**src/rtl/uart_pkg.sv**
```systemverilog
// Shared UART definitions: nominal timing constants, receiver state encoding
// and the parity helper shared by the receiver and the transmitter.
package uart_pkg;

  localparam int CLKS_PER_BIT = 13;
  localparam int SAMPLE_POINT = 6;
  localparam int DATA_BITS    = 8;

  typedef enum logic [2:0] {
    IDLE      = 3'd0,
    START     = 3'd1,
    DATA      = 3'd2,
    PARITY    = 3'd3,
    STOP      = 3'd4,
    WAIT_HIGH = 3'd5
  } rx_state_e;

  // Parity bit that makes the frame match the selected sense (0 = even, 1 = odd).
  function automatic logic calc_parity(input logic [DATA_BITS-1:0] data,
                                       input logic                 parity_type);
    return (^data) ^ parity_type;
  endfunction

endpackage

```
**src/rtl/uart_rx_if.sv**
```systemverilog
// Serial-line and result signals of the UART receiver, bundled with
// modports for the receiver (slave) and whatever drives and observes it (master).
interface uart_rx_if;
  logic       rx;
  logic       parity_type;
  logic [7:0] rx_msg;
  logic       rx_parity;
  logic       rx_complete;
  logic       parity_err;
  logic       framing_err;

  modport master (
    output rx, parity_type,
    input  rx_msg, rx_parity, rx_complete, parity_err, framing_err
  );

  modport slave (
    input  rx, parity_type,
    output rx_msg, rx_parity, rx_complete, parity_err, framing_err
  );
endinterface

```
**src/rtl/uart_sync2.sv**
```systemverilog
// Two-flop synchronizer for an idle-high asynchronous line; resets to 1 so
// that reset never looks like a start bit.
module uart_sync2 (
  input  logic clk_3125,
  input  logic rst,
  input  logic i_d,
  output logic o_q
);

  logic r_meta;
  logic r_sync;

  always_ff @(posedge clk_3125 or posedge rst) begin
    if (rst) begin
      r_meta <= 1'b1;
      r_sync <= 1'b1;
    end else begin
      r_meta <= i_d;
      r_sync <= r_meta;
    end
  end

  assign o_q = r_sync;

endmodule

```
**src/rtl/uart_rx.sv**
```systemverilog
// UART receiver: start, 8 data bits MSB first, parity, stop. Samples once per
// bit at a fixed offset from start detection and reports parity/framing errors.
module uart_rx #(
  parameter int CLKS_PER_BIT = uart_pkg::CLKS_PER_BIT,
  parameter int SAMPLE_POINT = uart_pkg::SAMPLE_POINT
) (
  input  logic      clk_3125,
  input  logic      rst,
  uart_rx_if.slave  bus
);
  import uart_pkg::*;

  localparam logic [3:0] LAST_CNT   = 4'(CLKS_PER_BIT - 1);
  localparam logic [3:0] SAMPLE_CNT = 4'(SAMPLE_POINT);
  localparam logic [3:0] LAST_BIT   = 4'(DATA_BITS - 1);

  logic w_rx_s;

  rx_state_e r_state, w_state_next;
  logic [3:0] r_clk_cnt, w_clk_cnt_next;
  logic [3:0] r_bit_cnt, w_bit_cnt_next;
  logic [7:0] r_shift, w_shift_next;
  logic       r_par_bit, w_par_bit_next;
  logic       r_ptype, w_ptype_next;
  logic [7:0] r_msg, w_msg_next;
  logic       r_parity, w_parity_next;
  logic       r_complete, w_complete_next;
  logic       r_perr, w_perr_next;
  logic       r_ferr, w_ferr_next;

  uart_sync2 u_sync (
    .clk_3125 (clk_3125),
    .rst      (rst),
    .i_d      (bus.rx),
    .o_q      (w_rx_s)
  );

  always_ff @(posedge clk_3125 or posedge rst) begin
    if (rst) begin
      r_state    <= IDLE;
      r_clk_cnt  <= '0;
      r_bit_cnt  <= '0;
      r_shift    <= '0;
      r_par_bit  <= 1'b0;
      r_ptype    <= 1'b0;
      r_msg      <= '0;
      r_parity   <= 1'b0;
      r_complete <= 1'b0;
      r_perr     <= 1'b0;
      r_ferr     <= 1'b0;
    end else begin
      r_state    <= w_state_next;
      r_clk_cnt  <= w_clk_cnt_next;
      r_bit_cnt  <= w_bit_cnt_next;
      r_shift    <= w_shift_next;
      r_par_bit  <= w_par_bit_next;
      r_ptype    <= w_ptype_next;
      r_msg      <= w_msg_next;
      r_parity   <= w_parity_next;
      r_complete <= w_complete_next;
      r_perr     <= w_perr_next;
      r_ferr     <= w_ferr_next;
    end
  end

  always_comb begin
    w_state_next    = r_state;
    w_clk_cnt_next  = r_clk_cnt;
    w_bit_cnt_next  = r_bit_cnt;
    w_shift_next    = r_shift;
    w_par_bit_next  = r_par_bit;
    w_ptype_next    = r_ptype;
    w_msg_next      = r_msg;
    w_parity_next   = r_parity;
    w_complete_next = 1'b0;
    w_perr_next     = r_perr;
    w_ferr_next     = r_ferr;

    unique case (r_state)
      IDLE: begin
        if (!w_rx_s) begin
          w_state_next   = START;
          w_clk_cnt_next = '0;
          w_bit_cnt_next = '0;
          w_ptype_next   = bus.parity_type;
        end
      end
      START: begin
        // A start bit that is already gone at mid-bit is treated as noise.
        if (r_clk_cnt == SAMPLE_CNT) begin
          w_clk_cnt_next = '0;
          w_state_next   = w_rx_s ? IDLE : DATA;
        end else begin
          w_clk_cnt_next = r_clk_cnt + 4'd1;
        end
      end
      DATA: begin
        if (r_clk_cnt == LAST_CNT) begin
          w_shift_next   = {r_shift[6:0], w_rx_s};
          w_clk_cnt_next = '0;
          if (r_bit_cnt == LAST_BIT) begin
            w_bit_cnt_next = '0;
            w_state_next   = PARITY;
          end else begin
            w_bit_cnt_next = r_bit_cnt + 4'd1;
          end
        end else begin
          w_clk_cnt_next = r_clk_cnt + 4'd1;
        end
      end
      PARITY: begin
        if (r_clk_cnt == LAST_CNT) begin
          w_par_bit_next = w_rx_s;
          w_clk_cnt_next = '0;
          w_state_next   = STOP;
        end else begin
          w_clk_cnt_next = r_clk_cnt + 4'd1;
        end
      end
      STOP: begin
        if (r_clk_cnt == LAST_CNT) begin
          w_msg_next      = r_shift;
          w_parity_next   = r_par_bit;
          w_perr_next     = (r_par_bit != calc_parity(r_shift, r_ptype));
          w_ferr_next     = ~w_rx_s;
          w_complete_next = 1'b1;
          w_clk_cnt_next  = '0;
          w_state_next    = w_rx_s ? IDLE : WAIT_HIGH;
        end else begin
          w_clk_cnt_next = r_clk_cnt + 4'd1;
        end
      end
      WAIT_HIGH: begin
        // A held-low line (break) must go high before another start is accepted.
        if (w_rx_s) begin
          w_state_next = IDLE;
        end
      end
      default: begin
        w_state_next   = IDLE;
        w_clk_cnt_next = '0;
        w_bit_cnt_next = '0;
      end
    endcase
  end

  assign bus.rx_msg      = r_msg;
  assign bus.rx_parity   = r_parity;
  assign bus.rx_complete = r_complete;
  assign bus.parity_err  = r_perr;
  assign bus.framing_err = r_ferr;

endmodule

```
**src/flat_wrapper.sv**
```systemverilog
// flat-port wrapper written by rule: the top's interface ports become plain ports
module uart_rx_flat import uart_pkg::*;
#(
  parameter int CLKS_PER_BIT = uart_pkg::CLKS_PER_BIT,
  parameter int SAMPLE_POINT = uart_pkg::SAMPLE_POINT
)
  (clk_3125, rst, bus_rx, bus_parity_type, bus_rx_msg, bus_rx_parity, bus_rx_complete, bus_parity_err, bus_framing_err);
  uart_rx_if bus_i ();
  input  logic clk_3125;
  input  logic rst;
  input wire logic [$bits(bus_i.rx)-1:0] bus_rx;
  input wire logic [$bits(bus_i.parity_type)-1:0] bus_parity_type;
  output wire logic [$bits(bus_i.rx_msg)-1:0] bus_rx_msg;
  output wire logic [$bits(bus_i.rx_parity)-1:0] bus_rx_parity;
  output wire logic [$bits(bus_i.rx_complete)-1:0] bus_rx_complete;
  output wire logic [$bits(bus_i.parity_err)-1:0] bus_parity_err;
  output wire logic [$bits(bus_i.framing_err)-1:0] bus_framing_err;
  assign bus_i.rx = bus_rx;
  assign bus_i.parity_type = bus_parity_type;
  assign bus_rx_msg = bus_i.rx_msg;
  assign bus_rx_parity = bus_i.rx_parity;
  assign bus_rx_complete = bus_i.rx_complete;
  assign bus_parity_err = bus_i.parity_err;
  assign bus_framing_err = bus_i.framing_err;
  uart_rx #(.CLKS_PER_BIT(CLKS_PER_BIT), .SAMPLE_POINT(SAMPLE_POINT)) u_core (.clk_3125(clk_3125), .rst(rst), .bus(bus_i));
endmodule
```
**config.mk**
```make
export PLATFORM = ihp-sg13g2
export DESIGN_NAME = uart_rx_flat
export DESIGN_NICKNAME = d
export VERILOG_FILES = /design/src/rtl/uart_pkg.sv /design/src/rtl/uart_rx_if.sv /design/src/rtl/uart_sync2.sv /design/src/rtl/uart_rx.sv /design/src/flat_wrapper.sv
export SDC_FILE = /design/constraint.sdc
export NUM_CORES = 1
export LEC_CHECK = 0
export BUFFER_PORTS_ARGS = -buffer_cell sg13g2_buf_2
export CAP_MARGIN = 20
export CELL_PAD_IN_SITES_DETAIL_PLACEMENT = 1
export CELL_PAD_IN_SITES_GLOBAL_PLACEMENT = 1
export CORE_MARGIN = 24
export CORE_UTILIZATION = 45
export CTS_BUF_LIST = sg13g2_buf_2
export CTS_CLUSTER_DIAMETER = 30
export CTS_CLUSTER_SIZE = 4
export DETAILED_ROUTE_END_ITERATION = 12
export GPL_TIMING_DRIVEN = 1
export PLACE_DENSITY = 0.9
export SYNTH_ARGS = -nofsm -noshare
export SYNTH_HDL_FRONTEND = slang
export SYNTH_SLANG_ARGS = --single-unit
```
**constraint.sdc**
```tcl
create_clock -name clk_3125 -period 1.2 [get_ports clk_3125]
set_clock_uncertainty 0.1 [all_clocks]
set_input_delay 0.24 -clock clk_3125 [delete_from_list [all_inputs] [get_ports clk_3125]]
set_output_delay 0.24 -clock clk_3125 [all_outputs]
set_load 0.01 [all_outputs]
```
==> results.toml, run 1 <==
[grt]
grt-ovfl-total = 0
grt_pass1_vias = 1341
grt_util_all_layers_pct = 5.18
grt_max_degree = 9
antenna_found_initial = 0
grt_pass1_wl_um = 9170

[timing]
maxSlewViolCount = 0
setup_slack_ns = -0.0977
tns_ns = -0.935
max_freq_mhz = 771
period_share_pct = 108
hold_viol = 0
rsz0062_at_grt = "true"
drv_fanout = 0
finalSetupViolCount = 24
holdWs_ns = 0.0924
period_needed_ns = 1.30
slew_headroom_pct = 91.1
worst_pin_slew_ns = 0.222

[drt]
post_drt_wl_per_cell_um = 28.9
via_per_inst = 6.35
drc = 0
first_pass_iters = 4
detail-route-antenna-nets = 0
route.metal4.wl_um = 270
routed_wl_um = 6070
wl_metal2_um = 3650
vias = 1333
dr.first_iter.drc_count = 103
dr_wl_metal3_um = 2150

[clocking]
cts_root_buf = "buf_2"
cts_tree = "done"
clock_latency_ns = 0.24
htreeDepth = 3
clkTransAtPathRegs_ns = 0.06
cts_sinks = 35
clockBufferDepth = 2
cts_buffers = 9

[finish]
multiInputGateArea_um2 = 1160
n_antenna_cell = 0
final_area_um2 = 3550
syn_to_final_growth_pct = 19.3
final_layout_size_suffix_gt1_share_pct = 23.8
final_nets = 211
fin_cells = 210
register_area_um2 = 1720
nFillCells = 390

[worst_setup_path]
cpMostUsedCell = "nand3_1"
crit_chain = "nor2b_2 > nand3_1 > buf_2 > buf_8 > a22oi_1 > nand3_1 > mux2_1"
path_max_fanout = 3
cpPeakStageDelay_ns = 0.21
critical-path-top-delay-family = "simple AND/OR/NAND/NOR gates"
crit_start = "u_core.r_clk_cnt[3]$_DFFE_PP0P_"
r2r-start = "u_core.r_clk_cnt[3]$_DFFE_PP0P_"
critPathArrivalTime_ns = 1.33
end_kind = "flip-flop"
startpoint_type = "flip-flop"
crit_slowest_cell = "dfrbpq_1"
critPathRequiredTime_ns = 1.23
worst-setup-path-type = "flip-flop to flip-flop"
crit_buf_inv = 2

[floorplan]
start_util_pct = 48.6
rows = 20
pin_count = 16
fp.dieArea_um2 = 16700
n_tap_cell = 0
fp.dieH_um = 129
die_w_um = 129
core_area_um2 = 6130

[place]
gp_congestion = 0.449
dp_cells = 182
io_buffers = 15
hpwl_um = 4270
place_area_um2 = 3220

[outcome]
status = "complete, but fails checks"
violations = "setup timing"

[yosys]
synth_cell_type_count = 25
syn_area_um2 = 2980
synth_nets = 150
yosys_register_bits = 35
synth_most_common_cell = "dfrbpq_1"
syn_avg_cell_area_um2 = 20.4
synthTopCellsByArea = "dfrbpq_1 (58%), mux2_1 (9.8%), xnor2_1 (4.4%)"
yosysTopAreaCell = "dfrbpq_1"
yosysWarnings = 1
yosysSeqAreaShare_pct = 57.6
ys.flop_type = "dfrbpq_1"
synth_commonest_cells = "dfrbpq_1 (35), mux2_1 (16), nand2_1 (11), o21ai_1 (10)"
syn_inst = 146
synth_top_area_share_pct = 57.6

[run]
drv_cap = 0

[hold_path]
worstHoldStart = "bus_parity_type"
min_path_type = "primary input to flip-flop"

[pwr]
p_leak_nw = 159
ir_drop_uv = 4330
power.density_nw_per_um2 = 869
## power breakdown
part | switching (mW) | total (mW) | internal (mW)
logic | 0.355 | 0.700 | 0.345
clock network | 0.267 | 0.427 | 0.160
registers | 0.132 | 1.96 | 1.83
total | 0.753 | 3.08 | 2.33
## repair_timing
| item | CTS | global route |
|---|---|---|
| pin swaps | 3 | 14 |
| setup endpoints to repair | 24 | 30 |
| hold buffers | 1 | 0 |
| resized for setup | 5 | 17 |
| endpoints found under the hold margin | 1 | 0 |
| setup buffers | 4 | 10 |
## worst paths after layout
kind | slack, ns | cells past startpoint | endpoint
max | -0.1 | 7 | u_core.r_state[0]$_DFFE_PP0P_
min | 0.09 | 2 | u_core.r_ptype$_DFFE_PP0P_
max reg2reg | -0.1 | 7 | u_core.r_state[0]$_DFFE_PP0P_
min reg2reg | 0.11 | 0 | u_core.u_sync.o_q$_DFF_PP1_
max in group asynchronous | 0.50 | 3 | u_core.r_bit_cnt[2]$_DFFE_PP0P_
min in group asynchronous | 0.21 | 2 | u_core.bus.framing_err$_DFFE_PP0P_
## placed cells by master (no fill, tap or decap), types with 4 or more instances in the layout
cell type	instances
a21oi_1	7
a22oi_1	4
buf_1	28
buf_2	29
buf_8	4
dfrbpq_1	32
inv_1	14
mux2_1	16
nand2_1	10
nand3_1	8
nor2_1	5
o21ai_1	10
xnor2_1	9
## through the flow
| stage | total power [mW] | utilization, % | setup WS [ns] |
|---|---|---|---|
| floorplan | 2.39 | - | 0.0337 |
| global placement | 2.50 | 52.5 | -0.00142 |
| detailed placement | 2.56 | 52.5 | -0.0985 |
| CTS | 3.00 | 55.4 | -0.0355 |
| global route | 3.23 | 57.9 | -0.159 |
| finish | 3.08 | 57.9 | -0.0977 |
## state kept, by name, indices dropped and copies added, names as in the netlist, 3 cells and up
signal             cells
u_core.r_state         3
u_core.r_bit_cnt       4
u_core.r_shift         8
u_core.r_clk_cnt       4
u_core.bus.rx_msg      8
## layer usage
layer	share of wire, %	track usage, %	up-vias
Metal5	0.049	0	-
Metal1	-	-	657
Metal2	60	14.8	626
Metal4	4.4	0	2
Metal3	35	6.89	48
## layout make-up
class / instances / area share, %
repair buffers: 54 / 14.4
clock buffers: 9 / 2.30
clock inverters: 5 / 0.766
multi-input cells: 98 / 32.8
inverters: 9 / 1.38
flip-flops and latches: 35 / 48.4
## kinds of logic after synthesis
group | synth area share (%)
xor gates and xnor gates | 4.39
muxes | 11.8
and+or+nand+nor | 14.4
AOI/OAI and AO/OA | 7.67
buffers and inverters | 4.20
DFF | 57.6
No activity file was read; power rests on OpenSTA's default activity.
==> run 2: changes to the inputs <==
--- a/config.mk
+++ b/config.mk
@@ -7,7 +7,7 @@
 export LEC_CHECK = 0
 export BUFFER_PORTS_ARGS = -buffer_cell sg13g2_buf_2
 export CAP_MARGIN = 20
-export CELL_PAD_IN_SITES_DETAIL_PLACEMENT = 1
+export CELL_PAD_IN_SITES_DETAIL_PLACEMENT = 0
 export CELL_PAD_IN_SITES_GLOBAL_PLACEMENT = 1
 export CORE_MARGIN = 24
 export CORE_UTILIZATION = 45
@@ -17,6 +17,7 @@
 export DETAILED_ROUTE_END_ITERATION = 12
 export GPL_TIMING_DRIVEN = 1
 export PLACE_DENSITY = 0.9
+export SKIP_CTS_REPAIR_TIMING = 1
 export SYNTH_ARGS = -nofsm -noshare
 export SYNTH_HDL_FRONTEND = slang
 export SYNTH_SLANG_ARGS = --single-unit
==> run 2 against run 1 <==
The flow still finishes with violations (setup timing). Non-clock buffer count down 8. Critical endpoint is now u_core.bus.rx_msg[5]$_DFFE_PP0P_. Final cell count decreased by 3.8%. Highest routed layer is now Metal4. Global-route usage is 0.72 points lower. Die area unchanged. Combinational power down 14%. First-iteration DRC count down 24%. Routed wire length fell by 20%. Critical path depth down 2. Sequential share of layout area grew 1.6 points. Design area decreased by 3.3%.
==> results.toml, run 2 (synthesized netlist as in run 1, its figures left out) <==
[drt]
first_pass_iters = 4
post_drt_wl_per_cell_um = 23.9
dr_wl_metal3_um = 1960
route.metal4.wl_um = 123
via_per_inst = 6.02
dr.first_iter.drc_count = 78
drc = 0
routed.top_layer = "Metal4"
vias = 1216
detail-route-antenna-nets = 0
routed_wl_um = 4830
wl_metal2_um = 2750

[timing]
max_freq_mhz = 792
hold_viol = 0
rsz0062_at_grt = "true"
period_needed_ns = 1.26
finalSetupViolCount = 11
drv_fanout = 0
holdWs_ns = 0.0878
maxSlewViolCount = 0
period_share_pct = 105
worst_pin_slew_ns = 0.229
slew_headroom_pct = 90.9
setup_slack_ns = -0.0627

[floorplan]
core_area_um2 = 6130
fp.dieArea_um2 = 16700
die_w_um = 129
start_util_pct = 48.6
pin_count = 16
fp.dieH_um = 129
rows = 20
n_tap_cell = 0

[pwr]
power.density_nw_per_um2 = 863
ir_drop_uv = 7540
p_leak_nw = 187
totalPowerFinal_mw = 2.96

[place]
place_area_um2 = 3220
pre_cts_slack_ns = -0.0627
io_buffers = 15
hpwl_um = 3640
gp_congestion = 0.449

[outcome]
violations = "setup timing"
status = "complete, but fails checks"

[grt]
grt_max_degree = 9
grt_util_all_layers_pct = 4.46
antenna_found_initial = 0
grt_pass1_wl_um = 7830
grt-ovfl-total = 0
grt_pass1_vias = 1240

[clocking]
cts_root_buf = "buf_2"
cts_buffers = 9
htreeDepth = 3
clockBufferDepth = 2
cts_sinks = 35
clkTransAtPathRegs_ns = 0.06
cts_tree = "done"
clock_latency_ns = 0.25

[finish]
nFillCells = 327
final_util_pct = 56.0
final_area_um2 = 3430
final_nets = 203
final_cell_mix = "dfrbpq_1 (32), buf_2 (26), buf_1 (25), mux2_1 (16), inv_1 (14)"
syn_to_final_growth_pct = 15.4
register_area_um2 = 1720
final_layout_size_suffix_gt1_share_pct = 20.8
multiInputGateArea_um2 = 1150
n_antenna_cell = 0
layout_commonest_cell = "dfrbpq_1"

[worst_setup_path]
critPathArrivalTime_ns = 1.29
critPathRequiredTime_ns = 1.22
startpoint_type = "flip-flop"
crit_slowest_cell = "dfrbpq_1"
worstRegToRegCells = 5
crit_chain = "nand3_1 > buf_1 > nor3_2 > buf_2 > mux2_2"
worst-setup-path-type = "flip-flop to flip-flop"
end_kind = "flip-flop"
cpPeakStageDelay_ns = 0.27
path_max_fanout = 7

[hold_path]
hold_path_depth = 2
min_path_type = "primary input to flip-flop"

[run]
drv_cap = 0
## run 2: power breakdown
group	internal [mW]	switching, mW
clock	0.160	0.259
combinational	0.304	0.297
sequential	1.82	0.120
total	2.29	0.676
## run 2: path summary, 6_finish.rpt
path	startpoint	slack [ns]	end
worst max-delay path	u_core.r_clk_cnt[2]$_DFFE_PP0P_	-0.06	u_core.bus.rx_msg[5]$_DFFE_PP0P_
worst min-delay path	bus_parity_type	0.09	u_core.r_ptype$_DFFE_PP0P_
worst max register to register	u_core.r_clk_cnt[2]$_DFFE_PP0P_	-0.06	u_core.bus.rx_msg[5]$_DFFE_PP0P_
worst min register to register	u_core.u_sync.r_meta$_DFF_PP1_	0.10	u_core.u_sync.o_q$_DFF_PP1_
max in group asynchronous	rst	0.52	u_core.bus.rx_msg[5]$_DFFE_PP0P_
min in group asynchronous	rst	0.17	u_core.bus.framing_err$_DFFE_PP0P_
## run 2: metal layers
metal | vias to the layer above | GRT usage [%]
Metal5 | - | 0
Metal2 | 552 | 12.3
Metal3 | 23 | 6.26
Metal4 | 0 | 0
Metal1 | 641 | -
## run 2: layout make-up
cell class | count | share of cell area [%]
clock inverter | 5 | 0.792
multi-input combinational | 98 | 33.5
inverter | 9 | 1.43
clock buffer | 9 | 2.38
timing repair buffer | 46 | 11.8
sequential | 35 | 50.1
## run 2: per-stage QoR
stage / std cells / TNS [ns]
3_5_place_dp: 182 / -0.0627
5_1_grt: 202 / -1.56
2_1_floorplan: 146 / 0
4_1_cts: 196 / -0.314
3_3_place_gp: 182 / -0.00142
6_report: 202 / -0.317
## run 2: critical path, delay by kind of cell, from the launching register on
| kind | cells | cell delay (ns) |
|---|---|---|
| simple gates | 2 | 0.32 |
| flops | 1 | 0.27 |
| buf+inv | 2 | 0.26 |
| mux | 1 | 0.19 |
